File: src/rtl/avst_crdt_tx_gate_if.sv
// Credit-gated transmit interface: link-partner credit control, request/grant
// handshake and status. The master side drives init/update/request; the slave
// side (the gate) returns ack, grant and status.
interface avst_crdt_tx_gate_if #(
    parameter int unsigned UPDATE_CNT_WIDTH = 2,
    parameter int unsigned CRDT_WIDTH       = 12,
    parameter int unsigned REQ_CNT_WIDTH    = 4
);

    // Credit control
    logic                        CRDT_INIT;
    logic                        CRDT_INIT_ACK;
    logic                        CRDT_UPDATE;
    logic [UPDATE_CNT_WIDTH-1:0] CRDT_UPDATE_CNT;

    // Request and status
    logic                        TX_REQ;
    logic [REQ_CNT_WIDTH-1:0]    TX_REQ_CNT;
    logic                        TX_GRANT;
    logic [CRDT_WIDTH-1:0]       CREDITS;
    logic                        INFINITE;
    logic                        READY;
    logic                        OVERFLOW;

    modport master (
        output CRDT_INIT,
        output CRDT_UPDATE,
        output CRDT_UPDATE_CNT,
        output TX_REQ,
        output TX_REQ_CNT,
        input  CRDT_INIT_ACK,
        input  TX_GRANT,
        input  CREDITS,
        input  INFINITE,
        input  READY,
        input  OVERFLOW
    );

    modport slave (
        input  CRDT_INIT,
        input  CRDT_UPDATE,
        input  CRDT_UPDATE_CNT,
        input  TX_REQ,
        input  TX_REQ_CNT,
        output CRDT_INIT_ACK,
        output TX_GRANT,
        output CREDITS,
        output INFINITE,
        output READY,
        output OVERFLOW
    );

endinterface

File: src/rtl/avst_crdt_tx_gate.sv
// Credit-based transmit gate. After a link-partner init handshake the block
// accumulates returned credits and grants transmit requests only when enough
// credits are held. An init that returns no credits at all selects infinite
// mode, where requests are always granted and the counter is never decremented.
// The counter saturates at its maximum and raises a sticky overflow flag.
module avst_crdt_tx_gate #(
    parameter int unsigned UPDATE_CNT_WIDTH = 2,
    parameter int unsigned CRDT_WIDTH       = 12,
    parameter int unsigned REQ_CNT_WIDTH    = 4
) (
    input  logic                  CLK,
    input  logic                  RESET,
    avst_crdt_tx_gate_if.slave    bus
);

    // One guard bit so that add-then-subtract never wraps before saturation.
    localparam int unsigned SumWidth = CRDT_WIDTH + 1;
    localparam logic [SumWidth-1:0] CrdtMax = {1'b0, {CRDT_WIDTH{1'b1}}};

    typedef enum logic [1:0] {
        StIdle,
        StInit,
        StRun
    } state_e;

    state_e                state_q, state_d;
    logic [CRDT_WIDTH-1:0] credits_q, credits_d;
    logic                  infinite_q, infinite_d;
    logic                  overflow_q, overflow_d;
    logic                  ack_pend_q, ack_pend_d;
    logic                  ack_q;

    logic [SumWidth-1:0]   cur_ext;
    logic [SumWidth-1:0]   upd_ext;
    logic [SumWidth-1:0]   req_ext;
    logic [SumWidth-1:0]   dec_ext;
    logic [SumWidth-1:0]   raw_sum;
    logic [CRDT_WIDTH-1:0] sat_val;
    logic                  sat_hit;
    logic                  credits_ok;
    logic                  grant;

    // Credit arithmetic and the combinational grant decision.
    always_comb begin
        cur_ext    = {1'b0, credits_q};
        upd_ext    = bus.CRDT_UPDATE ? SumWidth'(bus.CRDT_UPDATE_CNT) : '0;
        req_ext    = SumWidth'(bus.TX_REQ_CNT);
        credits_ok = infinite_q || (cur_ext >= req_ext);
        // An init request in RUN aborts, so it also blocks the grant.
        grant      = (state_q == StRun) && !RESET && bus.TX_REQ && !bus.CRDT_INIT
                     && credits_ok;
        // Infinite mode never consumes credits.
        dec_ext    = (grant && !infinite_q) ? req_ext : '0;
        // A grant only happens when credits_q >= demand, so this cannot underflow.
        raw_sum    = cur_ext + upd_ext - dec_ext;
        sat_hit    = (raw_sum > CrdtMax);
        sat_val    = sat_hit ? CrdtMax[CRDT_WIDTH-1:0] : raw_sum[CRDT_WIDTH-1:0];
    end

    // Next-state logic for the IDLE/INIT/RUN handshake and the credit counter.
    always_comb begin
        state_d    = state_q;
        credits_d  = credits_q;
        infinite_d = infinite_q;
        overflow_d = overflow_q;
        ack_pend_d = 1'b0;

        unique case (state_q)
            StIdle: begin
                if (bus.CRDT_INIT) begin
                    state_d    = StInit;
                    credits_d  = '0;
                    infinite_d = 1'b0;
                    ack_pend_d = 1'b1;
                end
            end

            StInit: begin
                // No grant is possible here, so sat_val is simply count + update.
                credits_d  = sat_val;
                overflow_d = overflow_q | sat_hit;
                if (!bus.CRDT_INIT) begin
                    state_d    = StRun;
                    // Zero credits after the final update selects infinite mode.
                    infinite_d = (sat_val == '0);
                end
            end

            StRun: begin
                if (bus.CRDT_INIT) begin
                    // Abort: the update in this cycle is dropped with the old count.
                    state_d    = StInit;
                    credits_d  = '0;
                    infinite_d = 1'b0;
                    ack_pend_d = 1'b1;
                end else begin
                    credits_d  = sat_val;
                    overflow_d = overflow_q | sat_hit;
                end
            end

            default: begin
                state_d = StIdle;
            end
        endcase
    end

    // State, counter and flag registers with asynchronous reset.
    always_ff @(posedge CLK or posedge RESET) begin
        if (RESET) begin
            state_q    <= StIdle;
            credits_q  <= '0;
            infinite_q <= 1'b0;
            overflow_q <= 1'b0;
            ack_pend_q <= 1'b0;
        end else begin
            state_q    <= state_d;
            credits_q  <= credits_d;
            infinite_q <= infinite_d;
            overflow_q <= overflow_d;
            ack_pend_q <= ack_pend_d;
        end
    end

    // Delays the init-entry marker so the ack lands one cycle after INIT is entered.
    always_ff @(posedge CLK or posedge RESET) begin
        if (RESET) begin
            ack_q <= 1'b0;
        end else begin
            ack_q <= ack_pend_q;
        end
    end

    assign bus.CRDT_INIT_ACK = ack_q;
    assign bus.TX_GRANT      = grant;
    assign bus.CREDITS       = credits_q;
    assign bus.INFINITE      = infinite_q;
    assign bus.OVERFLOW      = overflow_q;
    assign bus.READY         = (state_q == StRun) && !RESET;

endmodule

File: src/flat_wrapper.sv
// flat-port wrapper written by rule: the top's interface ports become plain ports
module avst_crdt_tx_gate_flat 
#(
    parameter int unsigned UPDATE_CNT_WIDTH = 2,
    parameter int unsigned CRDT_WIDTH       = 12,
    parameter int unsigned REQ_CNT_WIDTH    = 4
)
  (CLK, RESET, bus_CRDT_INIT, bus_CRDT_UPDATE, bus_CRDT_UPDATE_CNT, bus_TX_REQ, bus_TX_REQ_CNT, bus_CRDT_INIT_ACK, bus_TX_GRANT, bus_CREDITS, bus_INFINITE, bus_READY, bus_OVERFLOW);
  avst_crdt_tx_gate_if #(.UPDATE_CNT_WIDTH(UPDATE_CNT_WIDTH), .CRDT_WIDTH(CRDT_WIDTH), .REQ_CNT_WIDTH(REQ_CNT_WIDTH)) bus_i ();
  input  logic CLK;
  input  logic RESET;
  input wire logic [$bits(bus_i.CRDT_INIT)-1:0] bus_CRDT_INIT;
  input wire logic [$bits(bus_i.CRDT_UPDATE)-1:0] bus_CRDT_UPDATE;
  input wire logic [$bits(bus_i.CRDT_UPDATE_CNT)-1:0] bus_CRDT_UPDATE_CNT;
  input wire logic [$bits(bus_i.TX_REQ)-1:0] bus_TX_REQ;
  input wire logic [$bits(bus_i.TX_REQ_CNT)-1:0] bus_TX_REQ_CNT;
  output wire logic [$bits(bus_i.CRDT_INIT_ACK)-1:0] bus_CRDT_INIT_ACK;
  output wire logic [$bits(bus_i.TX_GRANT)-1:0] bus_TX_GRANT;
  output wire logic [$bits(bus_i.CREDITS)-1:0] bus_CREDITS;
  output wire logic [$bits(bus_i.INFINITE)-1:0] bus_INFINITE;
  output wire logic [$bits(bus_i.READY)-1:0] bus_READY;
  output wire logic [$bits(bus_i.OVERFLOW)-1:0] bus_OVERFLOW;
  assign bus_i.CRDT_INIT = bus_CRDT_INIT;
  assign bus_i.CRDT_UPDATE = bus_CRDT_UPDATE;
  assign bus_i.CRDT_UPDATE_CNT = bus_CRDT_UPDATE_CNT;
  assign bus_i.TX_REQ = bus_TX_REQ;
  assign bus_i.TX_REQ_CNT = bus_TX_REQ_CNT;
  assign bus_CRDT_INIT_ACK = bus_i.CRDT_INIT_ACK;
  assign bus_TX_GRANT = bus_i.TX_GRANT;
  assign bus_CREDITS = bus_i.CREDITS;
  assign bus_INFINITE = bus_i.INFINITE;
  assign bus_READY = bus_i.READY;
  assign bus_OVERFLOW = bus_i.OVERFLOW;
  avst_crdt_tx_gate #(.UPDATE_CNT_WIDTH(UPDATE_CNT_WIDTH), .CRDT_WIDTH(CRDT_WIDTH), .REQ_CNT_WIDTH(REQ_CNT_WIDTH)) u_core (.CLK(CLK), .RESET(RESET), .bus(bus_i));
endmodule
File: config.mk
export PLATFORM = ihp-sg13g2
export DESIGN_NAME = avst_crdt_tx_gate_flat
export DESIGN_NICKNAME = d
export VERILOG_FILES = /design/src/rtl/avst_crdt_tx_gate_if.sv /design/src/rtl/avst_crdt_tx_gate.sv /design/src/flat_wrapper.sv
export SDC_FILE = /design/constraint.sdc
export NUM_CORES = 1
export LEC_CHECK = 0
export BUFFER_PORTS_ARGS = -buffer_cell sg13g2_buf_2
export CORE_MARGIN = 20
export CORE_UTILIZATION = 50
export CTS_CLUSTER_DIAMETER = 150
export DETAILED_ROUTE_END_ITERATION = 16
export GPL_ROUTABILITY_DRIVEN = 0
export HOLD_SLACK_MARGIN = 0.08
export PLACE_DENSITY_LB_ADDON = 0.25
export SLEW_MARGIN = 20
export SYNTH_ARGS = -nofsm -noshare
export SYNTH_HDL_FRONTEND = slang
export SYNTH_SLANG_ARGS = --single-unit
File: constraint.sdc
create_clock -name CLK -period 5.5 [get_ports CLK]
set_input_delay 0.55 -clock CLK [delete_from_list [all_inputs] [get_ports CLK]]
set_output_delay 0.55 -clock CLK [all_outputs]
set_load 0.1 [all_outputs]
[Word level (Yosys, flattened, before mapping)]
Cells that the tools add are included.
Storage, ports and cells
  register bits: 18
  latch bits: 0
  memory bits (writable): 0
  memory bits (read-only): 0
  input bits: 11
  output and inout port bits: 17
  word-level logic and storage cells: 52
  memories: 0
Operators by class
  $add $sub $neg: 2
  multiply operators: 0
  div/mod/pow operators: 0
  order comparisons: 2
  equality and inequality tests: 6
  shift-type cells: 0
  multiplexer cells: 16
  bitwise logic cells: 1
  reductions and logical operators: 19
Operators with widths (count)
  12-bit 2-to-1 mux: 3
  12-bit one-hot mux with 3 select lines: 1
  12-bit by 13-bit adder with 13-bit output: 1
  13-bit by 12-bit > comparator with 1-bit output (second input constant): 1
  13-bit subtractor: 1
  12-bit by 4-bit greater-or-equal comparator with 1-bit output: 1
  12-bit logical NOT: 1
  2-bit 2-to-1 mux: 3
  2-bit != test (second input constant): 3
  2-bit AND reduction: 3
  1-bit logical AND: 5
  1-bit 2-to-1 mux: 5
  4-bit 2-to-1 mux: 1
  1-bit one-hot mux with 2 select lines: 2
  2-bit one-hot mux with 2 select lines: 1
  2-bit nonzero test: 2
  1-bit logical NOT: 3
  3-bit AND reduction: 1
  3-bit nonzero test: 1
  2-bit by 1-bit equality test with 1-bit output (second input constant): 1
  2-bit equality test (second input constant): 1
  2-bit logical NOT: 1
  2-bit by 1-bit != test with 1-bit output (second input constant): 1
  2-bit OR reduction: 1
  2 further kinds: 2

[Depth between registers and ports, before layout]
Gate-level depths: netlist of run 1.
  word-level depth: 13
  mapped depth: 17

[Worst setup path after synthesis of run 1]
OpenSTA, ideal clock, no wires.
  path type: input to register
  from: input RESET
  to: register u_core.infinite_q, in the netlist u_core.bus.INFINITE
  data arrival time: 2.483 ns
  required time: 5.373 ns
  setup slack: 2.890 ns
  stages on the path: 13
  cell sequence: inv_1 -> and4_1 -> buf_2 -> nand2b_2 -> a21oi_2 -> a22oi_1 -> buf_4 -> a221oi_1 -> nand3_1 -> a221oi_1 -> o21ai_1 -> or4_1 -> o21ai_1
Between the ends
  word-level cells in the longest chain between the ends: 13
Ends and longest elaborated chain
  start, declared: RTL line flat_wrapper.sv:11  | input logic RESET;
  1-bit logical NOT (*): RTL line avst_crdt_tx_gate.sv:50  | grant = (state_q == StRun) && !RESET && bus.TX_REQ && !bus.CRDT_INIT
  1-bit logical AND (*) (3 in a row): RTL line avst_crdt_tx_gate.sv:50
  1-bit logical AND (*): RTL line avst_crdt_tx_gate.sv:51  | && credits_ok;
  1-bit logical AND (*): RTL line avst_crdt_tx_gate.sv:53  | dec_ext = (grant && !infinite_q) ? req_ext : '0;
  4-bit 2-to-1 mux (*): RTL line avst_crdt_tx_gate.sv:53
  13-bit subtractor (*): RTL line avst_crdt_tx_gate.sv:55  | raw_sum = cur_ext + upd_ext - dec_ext;
  13-bit by 12-bit > comparator with 1-bit output: RTL line avst_crdt_tx_gate.sv:56  | sat_hit = (raw_sum > CrdtMax);
  12-bit 2-to-1 mux (*): RTL line avst_crdt_tx_gate.sv:57  | sat_val = sat_hit ? CrdtMax[CRDT_WIDTH-1:0] : raw_sum[CRDT_WIDTH-1:0];
  12-bit logical NOT (*): RTL line avst_crdt_tx_gate.sv:85  | infinite_d = (sat_val == '0);
  1-bit 2-to-1 mux (*): RTL line avst_crdt_tx_gate.sv:82  | if (!bus.CRDT_INIT) begin
  1-bit one-hot mux with 2 select lines (*): RTL line avst_crdt_tx_gate.sv:68  | unique case (state_q)
  end signal, assigned: RTL line avst_crdt_tx_gate.sv:119  | infinite_q <= infinite_d;
  end, declared: RTL line avst_crdt_tx_gate.sv:28  | logic infinite_q, infinite_d;
Every way passes the cells marked *; elsewhere a longest branch is shown, timed or not. The select of a mux whose other input is x is not followed.
A chain may end at the register's enable or synchronous reset.

[Final worst setup path of run 1]
  from: input bus_TX_REQ_CNT[2]
  to: register u_core.credits_q[6], in the netlist u_core.bus.CREDITS[6]
Between the ends
  word-level cells in the longest chain between the ends: 10
Ends and longest elaborated chain
  start, declared: RTL line flat_wrapper.sv:16  | input wire logic [$bits(bus_i.TX_REQ_CNT)-1:0] bus_TX_REQ_CNT;
  12-bit by 4-bit greater-or-equal comparator with 1-bit output: RTL line avst_crdt_tx_gate.sv:48  | credits_ok = infinite_q || (cur_ext >= req_ext);
  1-bit logical OR: RTL line avst_crdt_tx_gate.sv:48
  1-bit logical AND: RTL line avst_crdt_tx_gate.sv:51
  1-bit logical AND: RTL line avst_crdt_tx_gate.sv:53
  4-bit 2-to-1 mux (*): RTL line avst_crdt_tx_gate.sv:53
  13-bit subtractor (*): RTL line avst_crdt_tx_gate.sv:55
  13-bit by 12-bit > comparator with 1-bit output: RTL line avst_crdt_tx_gate.sv:56
  12-bit 2-to-1 mux (*): RTL line avst_crdt_tx_gate.sv:57
  12-bit 2-to-1 mux: RTL line avst_crdt_tx_gate.sv:90  | if (bus.CRDT_INIT) begin
  12-bit one-hot mux with 3 select lines (*): RTL line avst_crdt_tx_gate.sv:68
  end signal, assigned: RTL line avst_crdt_tx_gate.sv:118  | credits_q <= credits_d;
  end, declared: RTL line avst_crdt_tx_gate.sv:27  | logic [CRDT_WIDTH-1:0] credits_q, credits_d;
Every way passes the cells marked *; elsewhere a longest branch is shown, timed or not.

==> key figures, run 1 <==
Finish
  • Final instance area: 0.00423 mm^2
  • Final #Nets: 377
  • Ratio of cells with drive above 1 in the final layout: 10.4%
  • # diodes: 0
  • Area occupied by multi-input gates: 0.00273 mm^2
  • Syn-to-layout area delta: 6.73%
  • Register area: 882 um^2
  • Non-Filler Instances: 366
  • Number of fill cells in the layout: 444
  • Post-Route Utilization: 57.3%

Global routing
  • Vias in the first global route: 2,469
  • All-Layer GR Usage: 7.52%
  • Initial antenna violation count: 0
  • Total grt overflow: 0
  • First-pass GRT wire length: 14.7 mm
  • Largest net degree at the start of global routing: 9

STA
  • Final period demand of the worst path: 3.03 ns
  • Hold Slack: 0.196 ns
  • Worst setup margin: 2.47 ns
  • RSZ-0062 raised after global routing: false
  • Final Hold Fails: 0
  • Final Skew: 0.00611 ns
  • Fmax: 0.330 GHz
  • Setup_tns: 0 ns
  • Slew margin rel.: 77.7%
  • Endpoints failing setup: 0
  • Max Slew Vio Count: 0
  • Tcrit/Tclk final: 55.1%
  • Actual slew at the worst max-slew pin: 0.559 ns
  • Pins over their fanout limit: 0

Logic synthesis
  • Net Count, Synth: 343
  • Syn Inst Count: 332
  • Register area share after synthesis: 22.3%
  • Yosys warning count: 1
  • Post-synthesis register bit count: 18
  • Yosys cell types: 35
  • Syn Std Cell Area: 0.00396 mm^2
  • Avg Inst Size Synth: 11.9 um^2

Die
  • Starting Density: 53.7%
  • Die Y: 129 um
  • # Taps: 0
  • Core area: 0.00738 mm^2
  • Die area: 0.0166 mm^2
  • Horiz. Die Dim: 129 um
  • Num rows: 22
  • IO Pins: 28

Pwr
  • PD cells: 190 mW/mm^2
  • VDD IR-drop max: 0.00174 V
  • Total power: 0.805 mW
  • Static Leak: 210 nW

Placed design
  • DP Wirelength: 7.08 mm
  • Dpl ws: 2.38 ns
  • Port bufs: 27
  • Cells after DPL: 359
  • Dpl cell area: 0.00415 mm^2

Setup path
  • Cell family with most CP delay: compound AO/OA/AOI/OAI gates
  • CP max-delay cell: a221oi_1
  • Worst path buffer plus inverter count: 2
  • Setup crit end kind: flip-flop
  • CP arrival: 3.10 ns
  • Critical-path maximum fanout: 8
  • Max stage delay on crit path: 0.47 ns
  • Startpoint Class: input port
  • CP Cell Sequence: buf_2 -> buf_1 -> nand2b_1 -> nand4_1 -> nand3_1 -> a21o_1 -> a221oi_1 -> nand2_2 -> a221oi_1 -> a221oi_1 -> nor3_1 -> a221oi_1 -> a21oi_1
  • Critical Path RT: 5.57 ns
  • CP most frequent cell: a221oi_1
  • Critical path type: input port to flip-flop

Clock network
  • Total CTS buffers: 5
  • H-tree Lvls: 2
  • Post-CTS Hold Buffers: 0
  • Setup Fix Bufs, Post-CTS: 0
  • Cts repair resizes: 0
  • Clock latency on the worst-skew pair: 0.19 ns
  • Clock Path Buffers: 2
  • Clk sink count: 18
  • CTS tree: done
  • Root buf cell: buf_4
  • Clock Pin Slew Worst Setup and Hold Paths: 0.04 ns

Route
  • # DRC: 0
  • Vias: 2,509
  • Final ANT Viol Nets: 0
  • DR pass1 iterations: 4
  • DR WL/cell: 24.0 um
  • Total Routed Length: 8.80 mm
  • Initial DRC count: 186
  • Post-DR vias/cell: 6.86

Hold path
  • HP Class: flip-flop to flip-flop

Flow run
  • Max Cap Viol: 0

Outcome
  • Status: complete, no violations
-- cells by family after synthesis --
kind of cell | synth area share (%)
simple gates | 38.4
compound gates | 25.2
xor+xnor | 3.30
buf+inv | 8.98
mux | 1.88
flops | 22.3
-- layer usage --
metal | track usage [%] | vias up | wire (um)
Metal5 | 0 | - | 0
Metal4 | 0 | 0 | 287
Metal3 | 12.5 | 64 | 4110
Metal2 | 18.2 | 1163 | 4400
Metal1 | - | 1282 | -
-- power by group --
part           switching (mW)  internal, mW  total [mW]
clock                  0.0308        0.0345      0.0654
sequential             0.0298         0.215       0.245
combinational           0.338         0.157       0.495
total                   0.399         0.406       0.805
-- registers in the layout, summed over array words and instances (netlist names) --
signal	cells
u_core.bus.CRDT_INIT_ACK	1
u_core.state_q	2
u_core.ack_pend_q	1
u_core.bus.CREDITS	12
u_core.bus.INFINITE	1
u_core.bus.OVERFLOW	1
-- worst paths after layout --
kind                                  startpoint                       end  slack (ns)  cells past startpoint
min in group asynchronous                  RESET       u_core.bus.INFINITE        0.70                      2
max reg2reg                u_core.bus.CREDITS[4]     u_core.bus.CREDITS[2]        2.64                     12
max in group asynchronous                  RESET     u_core.bus.CREDITS[8]        4.29                      4
min                            u_core.ack_pend_q  u_core.bus.CRDT_INIT_ACK        0.20                      0
min reg2reg                    u_core.ack_pend_q  u_core.bus.CRDT_INIT_ACK        0.20                      0
max                            bus_TX_REQ_CNT[2]     u_core.bus.CREDITS[6]        2.47                     13
-- synth_stat cells (all sizes together) --
cell / n / area, um^2
or3: 2 / 25.4
nor3: 9 / 88.9
buf: 24 / 236
nand2b: 10 / 96.2
nor2b: 8 / 72.6
nand3b: 2 / 25.4
mux2: 2 / 36.3
a221oi: 20 / 290
a22oi: 12 / 130
a21o: 10 / 127
o21ai: 21 / 191
mux4: 1 / 38.1
nand4: 10 / 109
or4: 2 / 29.0
and2: 16 / 145
inv: 22 / 120
a21oi: 28 / 259
and3: 9 / 114
xnor2: 9 / 131
nor2: 27 / 200
nand3: 20 / 181
nand2: 37 / 272
dfrbpq: 18 / 882
nor4: 4 / 54.4
or2: 4 / 36.3
and4: 5 / 72.6
-- final cells by class --
class	count	area share (%)
multi-input cells	268	64.4
flip-flops and latches	18	20.8
repair buffers	51	9.91
inverters	22	2.83
clock buffers	5	1.72
clock inverters	2	0.257
-- cell usage in the layout (no fill, tap or decap), types with 12 or more instances in the layout --
| cell type | n |
|---|---|
| nand2_1 | 36 |
| a21oi_1 | 27 |
| buf_2 | 27 |
| nor2_1 | 26 |
| inv_1 | 24 |
| buf_1 | 24 |
| o21ai_1 | 21 |
| nand3_1 | 20 |
| a221oi_1 | 20 |
| dfrbpq_1 | 18 |
| and2_1 | 16 |
| a22oi_1 | 12 |
Power figures use the tool's default switching activity.
==> run 2: changes to the inputs <==
- ABC_AREA: unset -> 1
- clock period: 5.5 -> 2.8 ns (I/O delays scaled with it)
==> run 2 against run 1 <==
Cell count decreased by 34%. Sequential power increased by 110%. Worst hold slack about the same. Largest power group unchanged. Highest routed layer unchanged.
==> key figures, run 2 <==
STA
  • Final period demand of the worst path: 2.33 ns
  • Hold Slack: 0.196 ns (-0.000372 ns)
  • Setup_tns: 0 ns (unchanged)
  • Fmax: 0.429 GHz
  • Endpoints failing setup: 0 (unchanged)
  • Final Hold Fails: 0 (unchanged)
  • Slew margin rel.: 85.1% (+7.4 points)
  • Actual slew at the worst max-slew pin: 0.373 ns (-0.187 ns)
  • RSZ-0062 raised after global routing: false
  • Max Slew Vio Count: 0 (unchanged)
  • Tcrit/Tclk final: 83.2%
  • Pins over their fanout limit: 0 (unchanged)
  • Final Skew: 0.00552 ns (-0.000590 ns)

Outcome
  • Status: complete, no violations

Die
  • IO Pins: 28 (unchanged)
  • Die Y: 112 um (-14%)
  • Horiz. Die Dim: 112 um (-14%)
  • Core area: 0.00483 mm^2 (-35%)
  • Die area: 0.0124 mm^2 (-25%)
  • Num rows: 18 (-18%)
  • Starting Density: 52.9% (-0.73 points)
  • # Taps: 0 (unchanged)

Clock network
  • H-tree Lvls: 2 (unchanged)
  • Clock latency on the worst-skew pair: 0.19 ns (about the same)
  • Root buf cell: buf_4
  • Clock Pin Slew Worst Setup and Hold Paths: 0.04 ns (about the same)
  • Setup Fix Bufs, Post-CTS: 0 (unchanged)
  • Cts repair resizes: 0 (unchanged)
  • Total CTS buffers: 5 (unchanged)
  • Post-CTS Hold Buffers: 0 (unchanged)
  • Clock Path Buffers: 2 (unchanged)
  • CTS tree: done
  • Clk sink count: 18 (unchanged)

Logic synthesis
  • Yosys warning count: 1 (unchanged)
  • Syn Std Cell Area: 0.00256 mm^2 (-35%)
  • Largest cells by area after synthesis: dfrbpq_1 34%, nand2_1 14%, xnor2_1 5.1%, inv_1 4.9%, nor2_1 4.5%
  • Syn Inst Count: 207 (-38%)
  • Synth area leader: dfrbpq_1
  • Post-synthesis register bit count: 18 (unchanged)
  • Net Count, Synth: 218 (-36%)
  • Top-count cell post-synth: nand2_1
  • Yosys cell types: 22 (-37%)
  • Top post-synthesis cells by count: 48 x nand2_1, 23 x inv_1, 18 x dfrbpq_1
  • Main synth FF type: dfrbpq_1
  • Avg Inst Size Synth: 12.4 um^2 (+3.5%)
  • Register area share after synthesis: 34.5% (+12 points)
  • Post-synth top area share: 34.5% (+12 points)

Route
  • DR pass1 iterations: 4 (unchanged)
  • Final ANT Viol Nets: 0 (unchanged)
  • Total Routed Length: 5.00 mm (-43%)
  • # DRC: 0 (unchanged)
  • Post-DR vias/cell: 5.72 (-16%)
  • Vias: 1,391 (-45%)
  • DR WL/cell: 20.6 um (-14%)
  • Initial DRC count: 99 (-47%)

Hold path
  • Hold path depth: 0 (unchanged)
  • HP Class: flip-flop to flip-flop
  • End point of the worst hold path: u_core.bus.CRDT_INIT_ACK
  • Worst hold start: u_core.ack_pend_q

Finish
  • # diodes: 0 (unchanged)
  • Max FFs per register: 12 (unchanged)
  • Syn-to-layout area delta: 13.4%
  • Ratio of cells with drive above 1 in the final layout: 22.2% (+12 points)
  • Non-Filler Instances: 243 (-34%)
  • Highest-count cells in the layout ignoring fill and taps: 48 x nand2_1, 27 x buf_2, 25 x inv_1
  • Final #Nets: 254 (-33%)
  • Most common cell after layout, fill and taps aside: nand2_1

Setup path
  • Critical Path RT: 2.87 ns (-2.70 ns)
  • FF-to-FF Start: u_core.bus.CREDITS[9]
  • CP arrival: 2.39 ns (-0.71 ns)
  • Critical path type: flip-flop to flip-flop
  • Setup crit end kind: flip-flop
  • Setup slack, reg-to-reg: 0.47 ns (-2.17 ns)
  • FF-to-FF End: u_core.bus.OVERFLOW
  • Critical-path maximum fanout: 6 (-2)
  • Reg2Reg Depth: 21 (+9)
  • Startpoint Class: flip-flop

Placed design
  • Cells after DPL: 236 (-34%)
  • Port bufs: 27 (unchanged)
  • DP Wirelength: 4.07 mm (-42%)

Global routing
  • Vias in the first global route: 1,442 (-42%)
  • First-pass GRT wire length: 8.68 mm (-41%)
  • Metal2 Track Usage GR: 16.0% (-2.2 points)
  • Total grt overflow: 0 (unchanged)
  • Initial antenna violation count: 0 (unchanged)
  • Busiest grt layer: Metal2
  • Metal3 Use GR: 9.57% (-2.9 points)
  • Largest net degree at the start of global routing: 9 (unchanged)
  • All-Layer GR Usage: 6.18% (-1.3 points)
  • GR Util Metal4: 0% (unchanged)

Pwr
  • VDD IR-drop max: 0.00683 V (+290%)
  • Static Leak: 129 nW (-38%)
  • Total power: 1.58 mW (+96%)
  • PD cells: 543 mW/mm^2 (+190%)

Flow run
  • Max Cap Viol: 0 (unchanged)
[run 2: final cells by class]
| type | count | area, um^2 |
|---|---|---|
| Clock buffer | 5 | 72.6 |
| Timing Repair Buffer | 29 | 259 |
| Inverter | 29 | 176 |
| Fill cell | 296 | 1930 |
| Sequential cell | 18 | 882 |
| Multi-Input combinational cell | 160 | 1500 |
| Clock inverter | 2 | 10.9 |
[run 2: worst max-delay path, stage by stage, from the launching register on]
cell	delay, ns
dfrbpq_1	0.23
nor2_1	0.17
nand2_1	0.10
nor3_2	0.12
nand2_2	0.08
nand3_1	0.11
nor2b_1	0.07
nand2_2	0.04
nand2_2	0.05
a21oi_1	0.12
xor2_1	0.12
o21ai_1	0.18
nand2_1	0.09
nand2_2	0.05
nand3_1	0.09
nand2_2	0.07
nand3_1	0.10
nand2_1	0.08
nand2_2	0.11
nor2_2	0.12
inv_2	0.07
nand2b_1	0.04
[run 2: per-stage QoR]
| step | utilization (%) | area [um^2] | setup slack (ns) |
|---|---|---|---|
| 6_report | 60.0 | 2900 | 0.471 |
| 4_1_cts | 60.0 | 2900 | 0.453 |
| 2_1_floorplan | - | 2560 | 0.480 |
| 3_5_place_dp | 58.3 | 2820 | 0.371 |
| 5_1_grt | 60.0 | 2900 | 0.169 |
| 3_3_place_gp | 58.3 | 2820 | 0.441 |
[run 2: how the worst max path moves through the flow]
stage | slack, ns | to | cells after the start | startpoint
finish | 0.47 | u_core.bus.OVERFLOW | 21 | u_core.bus.CREDITS[9]
global route | 0.17 | u_core.bus.OVERFLOW | 23 | u_core.bus.CREDITS[9]
CTS | 0.45 | u_core.bus.OVERFLOW | 21 | u_core.bus.CREDITS[9]
detailed placement | 0.37 | u_core.bus.OVERFLOW | 21 | bus_CRDT_INIT
global placement | 0.44 | u_core.bus.CREDITS[7] | 21 | bus_CRDT_INIT
floorplan | 0.48 | u_core.bus.CREDITS[7] | 21 | u_core.bus.CREDITS[7]
[run 2: cells by family (layout without fill, tap and decap cells)]
group | count (synthesis) | count (layout) | share of synthesized area, %
buffers and inverters | 29 | 65 | 6.88
AOI/OAI and AO/OA | 29 | 29 | 11.2
xor gates and xnor gates | 17 | 17 | 9.65
DFF | 18 | 18 | 34.5
and+or+nand+nor | 114 | 114 | 37.8
[run 2: where the power goes]
group / switching (mW) / internal (mW)
Combinational: 0.634 / 0.290
Clock: 0.0628 / 0.0678
Sequential: 0.0682 / 0.453
Total: 0.765 / 0.811
[run 2: routing by layer]
| metal | share of wire [%] | wire length [um] |
|---|---|---|
| Metal2 | 53 | 2640 |
| Metal3 | 44 | 2220 |
| Metal4 | 2.8 | 142 |
| Metal5 | 0 | 0 |
==> run 3: changes to the inputs <==
- clock period: 2.8 -> 2.3 ns (I/O delays scaled with it)
==> run 3 against run 2 <==
Register-to-register slack worse by 0.45 ns. Critical path depth is 3 higher. Clock power increased by 27%. Critical path type unchanged. Flip-flop and latch count unchanged.
==> key figures, run 3 (same netlist as run 2, synthesis figures left out) <==
Clock network
  • CTS tree: done
  • Post-CTS Hold Buffers: 0 (unchanged)
  • Total CTS buffers: 5 (unchanged)
  • H-tree Lvls: 2 (unchanged)
  • Root buf cell: buf_4
  • Clock latency on the worst-skew pair: 0.19 ns (about the same)
  • Clock Path Buffers: 2 (unchanged)
  • Clock Pin Slew Worst Setup and Hold Paths: 0.04 ns (about the same)
  • Clk sink count: 18 (unchanged)

Die
  • Die area: 0.0124 mm^2 (unchanged)
  • Num rows: 18 (unchanged)
  • Starting Density: 52.9% (unchanged)
  • # Taps: 0 (unchanged)
  • Horiz. Die Dim: 112 um (unchanged)
  • IO Pins: 28 (unchanged)
  • Die Y: 112 um (unchanged)
  • Core area: 0.00483 mm^2 (unchanged)

Setup path
  • Critical path type: flip-flop to flip-flop
  • Cell family with most CP delay: simple AND/OR/NAND/NOR gates
  • Critical path depth: 24 (+14%)
  • Critical-path maximum fanout: 5 (-1)
  • Critical Path RT: 2.36 ns (-0.51 ns)
  • CP most frequent cell: nand2_2
  • Reg2Reg Depth: 24 (+14%)
  • Max stage delay on crit path: 0.22 ns (about the same)
  • CP Cell Sequence: inv_4 -> nor2_2 -> nor2_1 -> nand2_2 -> nand2_2 -> nand2_2 -> nand3_1 -> nor2b_1 -> nand2_2 -> nand3_1 -> nand2_2 -> nor2_2 -> a21oi_2 -> o21ai_1 -> nand2_1 -> nand2_2 -> nand3_1 -> nand2_2 -> nand3_1 -> nand2_2 -> nand2_2 -> buf_1 -> a21o_1 -> o21ai_1
  • Setup crit end kind: flip-flop
  • Worst path buffer plus inverter count: 2 (+1)
  • CP max-delay cell: dfrbpq_2
  • Startpoint Class: flip-flop
  • CP arrival: 2.33 ns (-0.06 ns)

Placed design
  • DP Wirelength: 4.24 mm (+4.1%)
  • Cells after DPL: 250 (+5.9%)
  • Port bufs: 27 (unchanged)

Route
  • Top Metal Used: Metal4
  • Vias: 1,577 (+13%)
  • Total Routed Length: 5.84 mm (+17%)
  • Routed wl Metal3: 2.50 mm (+13%)
  • # DRC: 0 (unchanged)
  • Initial DRC count: 113 (+14%)
  • DR pass1 iterations: 4 (unchanged)
  • Post-DR vias/cell: 5.69 (-0.54%)
  • Wl on Metal2: 3.10 mm (+18%)
  • Final ANT Viol Nets: 0 (unchanged)
  • Metal4 WL post-DR: 244 um (+72%)
  • DR WL/cell: 21.1 um (+2.6%)

Finish
  • Ratio of cells with drive above 1 in the final layout: 31.8% (+9.5 points)
  • Register area: 896 um^2 (+1.6%)
  • Syn-to-layout area delta: 27.3%
  • Max FFs per register: 12 (unchanged)
  • Number of fill cells in the layout: 268 (-9.5%)
  • # diodes: 0 (unchanged)
  • Non-Filler Instances: 277 (+14%)
  • Most common cell after layout, fill and taps aside: nand2_1
  • Area occupied by multi-input gates: 0.00159 mm^2 (+5.8%)
  • Highest-count cells in the layout ignoring fill and taps: 38 x nand2_1, 33 x buf_1, 30 x buf_2
  • Final #Nets: 287 (+13%)

Pwr
  • PD cells: 640 mW/mm^2 (+18%)
  • VDD IR-drop max: 0.00853 V (+25%)
  • Static Leak: 115 nW (-11%)

STA
  • Tcrit/Tclk final: 99.0% (+16 points)
  • Pins over their fanout limit: 0 (unchanged)
  • Slew margin rel.: 84.8% (-0.34 points)
  • Final Hold Fails: 0 (unchanged)
  • Max Slew Vio Count: 0 (unchanged)
  • Hold Slack: 0.165 ns (-0.0306 ns)
  • RSZ-0062 raised after global routing: true
  • Actual slew at the worst max-slew pin: 0.381 ns (+0.00848 ns)
  • Final Skew: 0.00686 ns (+0.00134 ns)
  • Fmax: 0.439 GHz (+2.2%)
  • Final period demand of the worst path: 2.28 ns (-0.0512 ns)
  • Endpoints failing setup: 0 (unchanged)

Global routing
  • Vias in the first global route: 1,503 (+4.2%)
  • First-pass GRT wire length: 8.85 mm (+2.0%)
  • All-Layer GR Usage: 6.33% (+0.15 points)
  • Total grt overflow: 0 (unchanged)
  • Largest net degree at the start of global routing: 9 (unchanged)
  • Initial antenna violation count: 0 (unchanged)

Flow run
  • Max Cap Viol: 0 (unchanged)

Outcome
  • Status: complete, no violations

Hold path
  • HP Class: input port to flip-flop
  • Hold path depth: 2 (+2)
## run 3: timing repair
| action | in CTS | in global routing |
|---|---|---|
| setup endpoints to repair | 0 | 14 |
| setup buffers | 0 | 19 |
| gates resized for setup | 0 | 29 |
## run 3: stage by stage
stage	area [um^2]	setup WS, ns	total power [mW]	util [%]	TNS, ns
2_1_floorplan	2570	0.00926	1.55	-	0
3_3_place_gp	2930	0.00948	1.79	60.6	0
3_5_place_dp	2930	-0.0443	1.79	60.6	-0.277
4_1_cts	3020	0.0329	1.96	62.5	0
5_1_grt	3260	-0.142	2.22	67.4	-1.55
6_report	3260	0.0223	2.08	67.4	0
## run 3: worst reg2reg max path, stage delays in order, from the launching register on
cell and delay (ns):
dfrbpq_2 0.22, inv_4 0.04, nor2_2 0.05, nor2_1 0.04
nand2_2 0.03, nand2_2 0.05, nand2_2 0.06, nand3_1 0.13
nor2b_1 0.13, nand2_2 0.08, nand3_1 0.07, nand2_2 0.08
nor2_2 0.08, a21oi_2 0.04, o21ai_1 0.17, nand2_1 0.11
nand2_2 0.05, nand3_1 0.09, nand2_2 0.07, nand3_1 0.12
nand2_2 0.07, nand2_2 0.10, buf_1 0.11, a21o_1 0.11
o21ai_1 0.04
## run 3: report_power, final
group	switching (mW)	internal, mW
Sequential	0.0393	0.561
Clock	0.0791	0.0874
Combinational	0.886	0.432
Total	1.00	1.08
## run 3: metal layers
metal	global-route usage, %	up-vias
Metal5	0	-
Metal4	0	0
Metal2	15.6	700
Metal3	10.4	54
Metal1	-	823
## run 3: path summary, 6_finish.rpt
kind                                            endpoint  slack [ns]                   from
worst max-delay path               u_core.bus.CREDITS[1]        0.02  u_core.bus.CREDITS[1]
max in group asynchronous            u_core.bus.OVERFLOW        1.39                  RESET
worst min register to register  u_core.bus.CRDT_INIT_ACK        0.20      u_core.ack_pend_q
worst max register to register     u_core.bus.CREDITS[1]        0.02  u_core.bus.CREDITS[1]
worst min-delay path                   u_core.state_q[1]        0.16          bus_CRDT_INIT
min in group asynchronous          u_core.bus.CREDITS[0]        0.42                  RESET
## run 3: area by class of cell
class,count,area share [%]
multi-input combinational,160,48.7
sequential,18,27.5
timing repair buffer,62,15.5
inverter,29,5.46
clock buffer,6,2.45
clock inverter,2,0.334
